===== config.mk =====
export PLATFORM = ihp-sg13g2
export DESIGN_NAME = register_file_2r1w
export DESIGN_NICKNAME = d
export VERILOG_FILES = /design/src/rtl/regfile_pkg.sv /design/src/rtl/regfile_clear_fsm.sv /design/src/rtl/register_file_2r1w.sv
export SDC_FILE = /design/constraint.sdc
export NUM_CORES = 1
export LEC_CHECK = 0
export ABC_CLOCK_PERIOD_IN_PS = 1900
export BUFFER_PORTS_ARGS = -buffer_cell sg13g2_buf_1
export CAP_MARGIN = 20
export CELL_PAD_IN_SITES_DETAIL_PLACEMENT = 0
export CELL_PAD_IN_SITES_GLOBAL_PLACEMENT = 2
export CORE_MARGIN = 25
export CORE_UTILIZATION = 35
export CTS_BUF_LIST = sg13g2_buf_16
export DETAILED_ROUTE_END_ITERATION = 10
export GPL_ROUTABILITY_DRIVEN = 0
export GPL_TIMING_DRIVEN = 0
export PLACE_DENSITY_LB_ADDON = 0.1
export SETUP_SLACK_MARGIN = 0.5
export SYNTH_ARGS = -nofsm -noshare
export SYNTH_HDL_FRONTEND = slang
export SYNTH_SLANG_ARGS = --single-unit
export TNS_END_PERCENT = 100

===== constraint.sdc =====
create_clock -name CLK -period 1.9 [get_ports CLK]
set_input_delay 0.38 -clock CLK [delete_from_list [all_inputs] [get_ports CLK]]
set_output_delay 0.38 -clock CLK [all_outputs]
set_load 0.02 [all_outputs]

===== src/rtl/regfile_pkg.sv =====
// ---------------------------------------------------------------------------
// regfile_pkg
// Shared definitions for the two-read / one-write register file:
//   - clr_state_e      : states of the sequenced clear engine
//   - DEFAULT_DATA_W   : default register width in bits
//   - DEFAULT_NUM_REGS : default register count
//   - addrWidth()      : address width for a given register count, never
//                        narrower than one bit
// ---------------------------------------------------------------------------
package regfile_pkg;

   typedef enum logic [1:0] {
      IDLE  = 2'd0,
      CLEAR = 2'd1,
      DONE  = 2'd2
   } clr_state_e;

   localparam int DEFAULT_DATA_W   = 8;
   localparam int DEFAULT_NUM_REGS = 8;

   // A two-entry file still needs one address bit, so clamp the result at 1.
   function automatic int addrWidth(input int numRegs);
      return (numRegs <= 2) ? 1 : $clog2(numRegs);
   endfunction

endpackage


===== src/rtl/regfile_clear_fsm.sv =====
// ---------------------------------------------------------------------------
// regfile_clear_fsm
// Walks a pointer across the register file, one register per clock, to
// zero every writable register. It then holds a one-cycle DONE state
// before returning to IDLE.
// Ports:
//   clk_i     in   clock, rising edge
//   rst_ni    in   synchronous active-low reset
//   clr_req_i in   start a clear sequence (only honoured in IDLE)
//   busy      out  high in CLEAR and DONE
//   done      out  high only in DONE
//   clr_we    out  zero register clr_idx at the next edge
//   clr_idx   out  register being cleared this cycle
// ---------------------------------------------------------------------------
module regfile_clear_fsm
   import regfile_pkg::*;
#(
   parameter int NUM_REGS = DEFAULT_NUM_REGS,
   parameter int ZERO_REG = 1,
   parameter int AW       = addrWidth(NUM_REGS)
) (
   input  logic          clk_i,
   input  logic          rst_ni,
   input  logic          clr_req_i,
   output logic          busy,
   output logic          done,
   output logic          clr_we,
   output logic [AW-1:0] clr_idx
);

   // Register 0 is skipped when it is hardwired to zero.
   localparam logic [AW-1:0] FIRST_IDX = (ZERO_REG != 0) ? AW'(1) : AW'(0);
   localparam logic [AW-1:0] LAST_IDX  = AW'(NUM_REGS - 1);

   clr_state_e    state_q, state_d;
   logic [AW-1:0] ptr_q, ptr_d;

   // State and pointer registers. Reset wins over everything, including a
   // clear that is already in flight.
   always_ff @(posedge clk_i) begin
      if (!rst_ni) begin
         state_q <= IDLE;
         ptr_q   <= '0;
      end else begin
         state_q <= state_d;
         ptr_q   <= ptr_d;
      end
   end

   // Next-state logic. In IDLE a request loads the first index to clear.
   // CLEAR then advances one register per edge until it reaches the last
   // register. DONE always lasts exactly one cycle, and requests seen
   // while busy are ignored.
   always_comb begin
      state_d = state_q;
      ptr_d   = ptr_q;
      case (state_q)
         IDLE: begin
            if (clr_req_i) begin
               state_d = CLEAR;
               ptr_d   = FIRST_IDX;
            end
         end
         CLEAR: begin
            ptr_d = ptr_q + AW'(1);
            if (ptr_q == LAST_IDX) begin
               state_d = DONE;
            end
         end
         DONE: begin
            state_d = IDLE;
         end
         default: begin
            state_d = IDLE;
         end
      endcase
   end

   // Status outputs decoded straight from the current state.
   always_comb begin
      busy    = (state_q != IDLE);
      done    = (state_q == DONE);
      clr_we  = (state_q == CLEAR);
      clr_idx = ptr_q;
   end

endmodule


===== src/rtl/register_file_2r1w.sv =====
// ---------------------------------------------------------------------------
// register_file_2r1w
// Register file with two combinational read ports and one write port.
// A write is visible on a read port in the same cycle it is accepted.
// An optional hardwired-zero register 0 is supported, as is a sequenced
// clear of the whole file.
// Ports:
//   CLK        in   clock, rising edge
//   RESET_N    in   synchronous active-low reset
//   WR_EN      in   write strobe (honoured only when no clear is running)
//   WR_ADDR    in   write index
//   WR_DATA    in   write data
//   RD_ADDR_A  in   read port A index
//   RD_DATA_A  out  read port A data
//   RD_ADDR_B  in   read port B index
//   RD_DATA_B  out  read port B data
//   CLR_REQ    in   request a sequenced clear
//   CLR_BUSY   out  clear in progress
//   CLR_DONE   out  one-cycle pulse at clear completion
//   TEST_OUT   out  all registers, register i at [i*DATA_W +: DATA_W]
// ---------------------------------------------------------------------------
module register_file_2r1w
   import regfile_pkg::*;
#(
   parameter int DATA_W   = DEFAULT_DATA_W,
   parameter int NUM_REGS = DEFAULT_NUM_REGS,
   parameter int ZERO_REG = 1,
   localparam int AW      = addrWidth(NUM_REGS)
) (
   input  logic                       CLK,
   input  logic                       RESET_N,
   input  logic                       WR_EN,
   input  logic [AW-1:0]              WR_ADDR,
   input  logic [DATA_W-1:0]          WR_DATA,
   input  logic [AW-1:0]              RD_ADDR_A,
   output logic [DATA_W-1:0]          RD_DATA_A,
   input  logic [AW-1:0]              RD_ADDR_B,
   output logic [DATA_W-1:0]          RD_DATA_B,
   input  logic                       CLR_REQ,
   output logic                       CLR_BUSY,
   output logic                       CLR_DONE,
   output logic [NUM_REGS*DATA_W-1:0] TEST_OUT
);

   logic [DATA_W-1:0] regs_q [NUM_REGS];
   logic [DATA_W-1:0] regs_d [NUM_REGS];

   logic          clrBusy;
   logic          clrDone;
   logic          clrWe;
   logic [AW-1:0] clrIdx;
   logic          wrAccept;

   regfile_clear_fsm #(
      .NUM_REGS (NUM_REGS),
      .ZERO_REG (ZERO_REG),
      .AW       (AW)
   ) u_clear (
      .clk_i     (CLK),
      .rst_ni    (RESET_N),
      .clr_req_i (CLR_REQ),
      .busy      (clrBusy),
      .done      (clrDone),
      .clr_we    (clrWe),
      .clr_idx   (clrIdx)
   );

   // An address names real storage only if it is inside the file and is
   // not the hardwired-zero register. The same rule gates both writes
   // and reads.
   function automatic logic addrLive(input logic [AW-1:0] addr);
      return (int'(addr) < NUM_REGS) && !((ZERO_REG != 0) && (addr == '0));
   endfunction

   // A read returns the incoming write data when that write is accepted
   // this cycle to the same address. Otherwise it returns the stored value.
   // Dead addresses always read as zero.
   function automatic logic [DATA_W-1:0] readPort(input logic [AW-1:0] addr);
      logic [DATA_W-1:0] data;
      data = '0;
      if (addrLive(addr)) begin
         if (wrAccept && (addr == WR_ADDR)) begin
            data = WR_DATA;
         end else begin
            for (int i = 0; i < NUM_REGS; i++) begin
               if (addr == AW'(i)) begin
                  data = regs_q[i];
               end
            end
         end
      end
      return data;
   endfunction

   // Writes are only taken while the clear engine is idle. Writes that
   // arrive during a clear are dropped, not stalled.
   always_comb begin
      wrAccept = WR_EN && !clrBusy && addrLive(WR_ADDR);
   end

   // Next contents of the file. A user write and a clear write can never
   // happen together, because writes are blocked while busy.
   always_comb begin
      for (int i = 0; i < NUM_REGS; i++) begin
         regs_d[i] = regs_q[i];
         if (wrAccept && (WR_ADDR == AW'(i))) begin
            regs_d[i] = WR_DATA;
         end
         if (clrWe && (clrIdx == AW'(i))) begin
            regs_d[i] = '0;
         end
      end
      if (ZERO_REG != 0) begin
         regs_d[0] = '0;
      end
   end

   // Storage. Reset clears every register immediately, even mid-sequence.
   always_ff @(posedge CLK) begin
      if (!RESET_N) begin
         for (int i = 0; i < NUM_REGS; i++) begin
            regs_q[i] <= '0;
         end
      end else begin
         for (int i = 0; i < NUM_REGS; i++) begin
            regs_q[i] <= regs_d[i];
         end
      end
   end

   // Read ports, status and flattened debug view.
   always_comb begin
      RD_DATA_A = readPort(RD_ADDR_A);
      RD_DATA_B = readPort(RD_ADDR_B);
      CLR_BUSY  = clrBusy;
      CLR_DONE  = clrDone;
      TEST_OUT  = '0;
      for (int i = 0; i < NUM_REGS; i++) begin
         TEST_OUT[i*DATA_W +: DATA_W] = regs_q[i];
      end
   end

endmodule


==> results of run 1 <==
[path summary, 6_finish.rpt]
| path | to | slack [ps] | depth (start not counted) |
|---|---|---|---|
| max reg2reg | regs_q[1][10] | 490 | 11 |
| max | RD_DATA_A[6] | 10 | 9 |
| min | regs_q[1][25] | 330 | 2 |
| min reg2reg | regs_q[1][25] | 330 | 2 |
[flip-flops by register name, indices dropped and copies added, names as in the netlist]
register / flops
u_clear.clr_idx: 3
u_clear.state_q: 2
regs_q: 56
[layout make-up]
cell class	instances	area (um2)	share of cell area, %
multi-input combinational	354	3790	37.5
sequential	61	2990	29.6
timing repair buffer	125	1330	13.2
clock buffer	17	771	7.63
buffer	52	630	6.23
tie	69	501	4.95
inverter	14	78.0	0.772
clock inverter	3	16.3	0.162
[power groups by stage]
stage	clock network [mW]	logic [mW]	registers, mW
floorplan	0	0.231	1.80
global placement	0	0.329	1.80
detailed placement	0	0.343	1.80
CTS	1.80	0.392	1.79
global route	1.85	0.439	1.79
finish	1.77	0.406	1.79
[routing by layer]
metal | global-route usage, % | vias to the layer above
Metal1 | - | 2071
Metal2 | 19.2 | 1901
Metal3 | 13.5 | 111
Metal4 | 0.0573 | 2
Metal5 | 0 | -
[cell usage after synthesis (2+ instances only)]
library cell	n
buf_1	34
nand2b_1	38
or3_1	2
a21oi_1	66
dfrbpq_1	61
buf_8	2
a221oi_1	14
buf_2	13
xor2_1	6
nor2_1	26
a21o_1	4
nand3_1	7
mux2_1	29
nand2_1	74
a22oi_1	17
nor3_2	6
nor4_1	3
nand2_2	2
and2_1	3
nand4_1	2
o21ai_1	17
nor4_2	3
buf_4	2
nor3_1	6
nor2b_1	19
mux4_1	6
inv_1	13
[timing repair]
action,CTS,global route
resized for setup,63,10
pin swaps,10,9
endpoints found under the setup margin,49,50
setup buffers,15,6
[logic make-up (layout without fill, tap and decap cells)]
kind of cell,count (synthesis),count (layout),synth area share [%]
mux,35,35,10.3
other cells,2,69,0.199
xor+xnor,6,6,1.19
flops,61,61,40.9
compound gates,119,119,16.5
simple gates,194,194,23.1
buf+inv,66,211,7.73
[critical path: cells and delay by family]
family          cells  cell delay [ps]
buf+inv             5              610
mux                 2              360
compound gates      2              160
==> run summary, run 1 <==
clk_skew - 6.81 ps
Tmin final - 1890 ps
critical hold path startpoint - regs_q[1][25]
Core Area - 20,100 um2
Setup WS pre-CTS - -463 ps
Via Count - 4,085
hold_ws - 334 ps
Metal2 WL - 11,800 um
Startpoint Class - input pin
Yosys warnings - 1
Max Clock Freq - 0.530 GHz
Metal3 wire len - 10,600 um
first-pass GRT wire length - 33,500 um
layout cell share with drive strength beyond 1 - 16.0%
post-DR wirelength/cell - 33.1 um
MaxCap Viol Count - 0
Placement Cell Area - 8710 um2
Final Cell Area - 10,100 um2
Gate power share - 10.2%
Mapped Area - 7300 um2
gr usage total - 8.06%
DIE WIDTH - 194 um
Worst Path Arrival - 1510 ps
RSZ-0062 raised after global routing - yes
clock slew at reported path FFs - 20 ps
Ports - 103
type of destination of the critical path - primary output
P_int - 3.25 mW
highest net fanout along the worst path - 8
Worst-Margin Slew - 287 ps
Hold Buf Count CTS - 0
Setup WS post-layout - 14.8 ps
Power Total - 3.96 mW
Net Sw Frac - 18.1%
Starting Density - 36.3%
Tcrit/Tclk final - 99.2%
initial antenna violation count - 0
final core occ - 50.2%
Critical Path Max Stage Delay - 190 ps
NetSw - 0.716 mW
GRT overflow - 0
die height - 194 um
Seq cells post-synth - 61
top cell type by total area after synthesis - dfrbpq_1
Starting DRT DRC Count - 334
worst min-delay path category - reg -> reg
Layout Nets - 715
peak supply drop - 7.60 mV
final wirelength - 23,000 um
Placed Cells incl. Taps - 654
Slowest-stage cell, CP - mux2_1
die area - 37,800 um2
max-slew violations - 0
Final Hold Viols - 0
drt drc - 0
Std-Cell Rows - 37
TritonCTS clock tree - done
Final Setup Violations - 0
DRT antenna net count - 0
Finished Layout Cells - 695
beginning of the critical path - RD_ADDR_A[1]
Cells after Synth - 483
most common cell after layout, fill and taps aside - buf_1
DPL Wire Length - 18,800 um
top layer used by detailed routing - Metal5
Syn-to-layout area delta - 38.4%
commonest non-fill, non-tap cells in the layout - buf_1, nand2_1, a21oi_1
critical-path cell list - buf_4 > buf_2 > buf_1 > buf_4 > mux2_1 > a22oi_1 > o21ai_1 > mux2_2 > buf_8
CTS Sinks - 61
Via density - 5.88
Critical R2R Launch - u_clear.state_q[0]
Rel. slew slack - 88.6%
Synth area leaders - dfrbpq_1, a21oi_1, nand2_1
total CTS buffers - 17
worst path required time - 1520 ps
Metal4 wire len - 607 um
max-fanout violation count - 1
tap cells - 0
clk root buf - buf_16
CP dominant cell by count - buf_4
prevailing post-synth register cell - dfrbpq_1
Antenna Cells - 0
clock insertion delay at the later pin of the skew report - 210 ps
sequential fraction of the synthesis area - 40.9%
status - finished with violations
clk buf depth - 2
number of global-route vias before repair - 4,221
H-tree depth - 4
clock power share - 44.6%
# port buffers - 78
top-area cell type share of the netlist area - 40.9%
failing checks - max-fanout violations
Unique masters post-synth - 35
Static Leak - 689 nW
setup tns final - 0 ps
largest net degree at the start of global routing - 17
First-pass DRT Iterations - 5
Setup CP Type - in -> out
Seq pwr share - 45.1%
Fill cells - 1,205
Avg Inst Size Synth - 15.1 um2
Pwr Density - 392 nW/um2
Power figures use the tool's default switching activity.
==> run 2, diff against run 1 <==
- CORE_MARGIN: 25 -> default
- CORE_UTILIZATION: 35 -> 34
- MAX_ROUTING_LAYER: default -> Metal4
==> run 2 against run 1 <==
  * Setup slack got worse by 18 ps
  * Wire length increased by 1.1%
  * Critical path depth grew 3
  * Non-clock buffer count grew 4
  * The run ends with max-fanout violations, negative setup slack unresolved
  * Fmax shrank 0.93%
  * Sequential power is essentially flat
  * Critical path type unchanged
  * Register-to-register slack better by 20 ps
==> run summary, run 2 (synthesized netlist as in run 1, its figures left out) <==
failing checks - max-fanout violations, negative setup slack
Placed Cells incl. Taps - 654
clk_skew - 7.87 ps
clk buf depth - 2
Critical R2R Launch - u_clear.state_q[0]
RSZ-0062 raised after global routing - yes
final wirelength - 23,200 um
MaxCap Viol Count - 0
post-DR wirelength/cell - 33.2 um
FF-to-FF setup slack - 510 ps
Tmin final - 1900 ps
Rel. slew slack - 88.0%
number of global-route vias before repair - 4,252
Worst-Margin Slew - 301 ps
gr usage total - 13.2%
tap cells - 0
peak supply drop - 6.21 mV
Starting Density - 34.9%
worst min-delay path category - reg -> reg
total CTS buffers - 17
drt drc - 0
highest net fanout along the worst path - 8
commonest non-fill, non-tap cells in the layout - buf_1, nand2_1, a21oi_1
max-slew violations - 0
clk root buf - buf_16
Final Hold Viols - 0
number of flip-flops in the largest register - 56
Max Clock Freq - 0.525 GHz
TritonCTS clock tree - done
Starting DRT DRC Count - 290
# port buffers - 78
largest net degree at the start of global routing - 17
Finished Layout Cells - 699
clock slew at reported path FFs - 20 ps
GRT overflow - 0
Setup CP Type - in -> out
multi-input logic area - 3800 um2
DRT antenna net count - 0
R2R Path End - regs_q[1][17]
CTS Sinks - 61
most common cell after layout, fill and taps aside - buf_1
status - finished with violations
die height - 182 um
DIE WIDTH - 182 um
Fill cells - 1,276
initial antenna violation count - 0
Setup WS pre-CTS - -443 ps
Layout Nets - 719
Via density - 5.84
Top reg by flops - regs_q
critical hold path startpoint - regs_q[1][25]
Syn-to-layout area delta - 40.3%
die area - 33,000 um2
Std-Cell Rows - 38
Static Leak - 734 nW
Core Area - 21,000 um2
Pwr Density - 389 nW/um2
Worst Path Arrival - 1520 ps
Setup WS post-layout - -2.98 ps
first-pass GRT wire length - 33,700 um
Ports - 103
DPL Wire Length - 18,500 um
type of destination of the critical path - primary output
max-fanout violation count - 1
Hold Buf Count CTS - 0
worst path required time - 1520 ps
clock insertion delay at the later pin of the skew report - 220 ps
FF/Latch Area - 2990 um2
hold endpoint - regs_q[1][25]
Worst Reg-to-Reg Cells - 10
Startpoint Class - input pin
setup tns final - -2.98 ps
H-tree depth - 4
Antenna Cells - 0
Tcrit/Tclk final - 100%
layout cell share with drive strength beyond 1 - 16.5%
Via Count - 4,085
Final Setup Violations - 1
First-pass DRT Iterations - 6
hold_ws - 332 ps
Worst Hold Path Cells - 2
## run 2: layout make-up
| type | count | share of cell area [%] |
|---|---|---|
| clock buffer | 17 | 7.53 |
| clock inverter | 3 | 0.159 |
| inverter | 14 | 0.761 |
| sequential | 61 | 29.2 |
| timing repair buffer | 129 | 14.0 |
| multi-input combinational | 354 | 37.1 |
| buffer | 52 | 6.41 |
| tie | 69 | 4.89 |
## run 2: critical path: stages
cell    delay [ps]
buf_4           70
buf_8           80
buf_16          80
xor2_1         110
nor4_2         200
buf_1          120
buf_1           80
buf_1           70
buf_1           70
nor3_2          40
a21o_1         150
buf_8           90
## run 2: per-stage QoR
stage | instance area, um2 | utilization (%) | total power [mW]
6_report | 10200 | 48.9 | 3.99
3_3_place_gp | 8520 | 40.7 | 2.13
5_1_grt | 10200 | 48.9 | 4.10
3_5_place_dp | 8710 | 41.6 | 2.15
4_1_cts | 10100 | 48.0 | 3.99
2_1_floorplan | 7960 | - | 2.04
## run 2: routing by layer
metal | wire (um) | vias up | share of wire (%) | track usage (%)
Metal2 | 11900 | 1897 | 51 | 23.3
Metal4 | 804 | 0 | 3.5 | 0.123
Metal3 | 10600 | 108 | 45 | 15.4
Metal1 | - | 2080 | - | -
Metal5 | 0 | - | 0 | -
## run 2: timing repair
action | CTS | global route
setup endpoints to repair | 54 | 53
resized for setup | 63 | 18
pin swaps | 11 | 7
setup buffers | 18 | 7
## run 2: how the worst max path moves through the flow
stage,from,to,slack [ps],cells past startpoint
after floorplan,WR_ADDR[1],RD_DATA_A[2],370,6
after global placement,RD_ADDR_B[1],RD_DATA_B[3],50,7
after detailed placement,RD_ADDR_B[1],RD_DATA_B[1],-440,9
after CTS,u_clear.state_q[0],RD_DATA_A[7],-20,10
after global routing,RD_ADDR_B[1],RD_DATA_B[0],-60,12
final,RD_ADDR_B[1],RD_DATA_B[0],-3,12
## run 2: report_power, final
| group | internal, mW | switching [mW] | total [mW] |
|---|---|---|---|
| Sequential | 1.77 | 0.0172 | 1.79 |
| Combinational | 0.191 | 0.228 | 0.418 |
| Clock | 1.29 | 0.491 | 1.78 |
==> run 3, diff against run 2 <==
- ABC_AREA: default -> 1
- CORE_UTILIZATION: 34 -> 33
==> run 3 against run 2 <==
  * The flow finishes with violations (max-fanout violations)
  * Total power up 1.9%
  * Non-clock buffer count up 35
  * Worst hold slack worse by 4.7 ps
  * Wire length up 9.1%
  * First-iteration DRC count up 9.0%
  * Clock power about the same
  * Core utilization up 1.4 points
  * Synthesized area up 7.0%
  * Via count up 19%
  * Clock skew up 2.8 ps
  * Clock-buffer cell count unchanged
  * Combinational power up 12%
==> run summary, run 3 <==
Metal3 wire len - 11,600 um
Startpoint Class - input pin
Ports - 103
Cells after Synth - 658
worst min-delay path category - reg -> reg
DIE WIDTH - 189 um
total CTS buffers - 17
clock slew at reported path FFs - 20 ps
multi-input logic area - 4350 um2
number of global-route vias before repair - 4,930
tap cells - 0
post-DR wirelength/cell - 27.8 um
worst path required time - 1520 ps
most common cell after layout, fill and taps aside - nand2_1
H-tree depth - 4
Fill cells - 1,432
gr usage total - 13.2%
first-pass GRT wire length - 36,800 um
max-fanout violation count - 1
Slowest-stage cell, CP - buf_4
Critical Path Max Stage Delay - 150 ps
Via Count - 4,846
critical-path cell list - buf_8 > buf_8 > xor2_1 > nor2_2 > buf_4 > nand2_2 > buf_8 > nand2_2 > nand2_2 > buf_8
Final Setup Violations - 0
clk buf depth - 2
Std-Cell Rows - 40
clk_skew - 10.7 ps
GRT overflow - 0
DRT antenna net count - 0
Metal2 WL - 12,500 um
final core occ - 50.3%
largest net degree at the start of global routing - 17
Pwr Density - 348 nW/um2
Yosys warnings - 1
Tmin final - 1640 ps
TritonCTS clock tree - done
Starting Density - 33.6%
Antenna Cells - 0
Worst Path Arrival - 1260 ps
top-area cell type share of the netlist area - 38.2%
Setup CP Type - in -> out
setup tns final - 0 ps
clk root buf - buf_16
RSZ-0062 raised after global routing - yes
status - finished with violations
top cell type by total area after synthesis - dfrbpq_1
initial antenna violation count - 0
Setup WS post-layout - 262 ps
MaxCap Viol Count - 0
Max Clock Freq - 0.611 GHz
CTS Sinks - 61
max-slew violations - 0
DPL Wire Length - 19,700 um
Power Total - 4.07 mW
sequential fraction of the synthesis area - 38.2%
Static Leak - 797 nW
type of destination of the critical path - primary output
Worst-Margin Slew - 541 ps
Mapped Area - 7810 um2
die height - 189 um
Rel. slew slack - 78.4%
peak supply drop - 7.66 mV
Via density - 5.31
prevailing post-synth register cell - dfrbpq_1
failing checks - max-fanout violations
die area - 35,700 um2
Synth area leaders - dfrbpq_1, nand2_1, nand3_1
drt drc - 0
most frequent cell after synthesis - nand2_1
number of flip-flops in the largest register - 56
Seq cells post-synth - 61
Final Hold Viols - 0
highest net fanout along the worst path - 8
final wirelength - 25,300 um
Finished Layout Cells - 912
First-pass DRT Iterations - 4
Layout Nets - 932
Syn-to-layout area delta - 49.5%
layout cell share with drive strength beyond 1 - 21.8%
Setup WS pre-CTS - -64.9 ps
FF/Latch Area - 2990 um2
clock insertion delay at the later pin of the skew report - 220 ps
Tcrit/Tclk final - 86.2%
# port buffers - 77
Avg Inst Size Synth - 11.9 um2
commonest non-fill, non-tap cells in the layout - nand2_1, buf_1, nand3_1
Core Area - 23,200 um2
Top reg by flops - regs_q
Placed Cells incl. Taps - 824
synth cell count leaders - nand2_1, nand3_1, nor2_1, dfrbpq_1, inv_1
Metal4 wire len - 1290 um
Unique masters post-synth - 24
Starting DRT DRC Count - 316
CP dominant cell by count - buf_8
run 3: layout make-up:
type	count	share of cell area [%]
Inverter	53	2.65
Timing Repair Buffer	167	17.4
Tie cell	69	4.29
Sequential cell	61	25.6
Clock buffer	17	6.60
Clock inverter	3	0.140
Multi-Input combinational cell	493	37.2
Buffer	49	6.10
run 3: metrics by stage:
stage	hold slack [ps]	instance area [um2]
after detailed placement	325	9200
after global placement	315	9040
after CTS	327	11000
final	328	11700
after global routing	338	11700
after floorplan	312	8480
run 3: cell families after synthesis:
group	synth area share, %
simple gates	41.8
buf+inv	9.59
compound gates	9.08
flops	38.2
xor+xnor	1.11
other cells	0.186
run 3: worst max-delay path, delay by kind of cell:
| kind | cells | cell delay [ps] |
|---|---|---|
| simple gates | 4 | 280 |
| xor+xnor | 1 | 110 |
| buf+inv | 5 | 470 |
run 3: worst paths after layout:
check / end / startpoint / slack [ps] / depth (start not counted)
setup / recovery: RD_DATA_A[7] / WR_ADDR[2] / 260 / 10
hold / removal: regs_q[1][26] / regs_q[1][26] / 330 / 2
setup reg to reg: regs_q[0][27] / u_clear.state_q[1] / 300 / 19
hold reg to reg: regs_q[1][26] / regs_q[1][26] / 330 / 2
run 3: power breakdown:
group / switching [mW] / internal, mW
Combinational: 0.267 / 0.203
Clock: 0.488 / 1.29
Sequential: 0.0298 / 1.79
Total: 0.785 / 3.28
run 3: what timing repair did:
action,CTS,global route
hold buffers,0,0
resized for setup,98,77
setup endpoints to repair,16,66
pin swaps,23,21
setup buffers,48,20
run 3: metal layers:
metal   GRT usage [%]  share of wire (%)  vias to the layer above
Metal5              -                  0                        -
Metal4          0.699                5.1                        0
Metal3           15.6                 46                      121
Metal2           22.6                 49                     2158
Metal1              -                  -                     2567
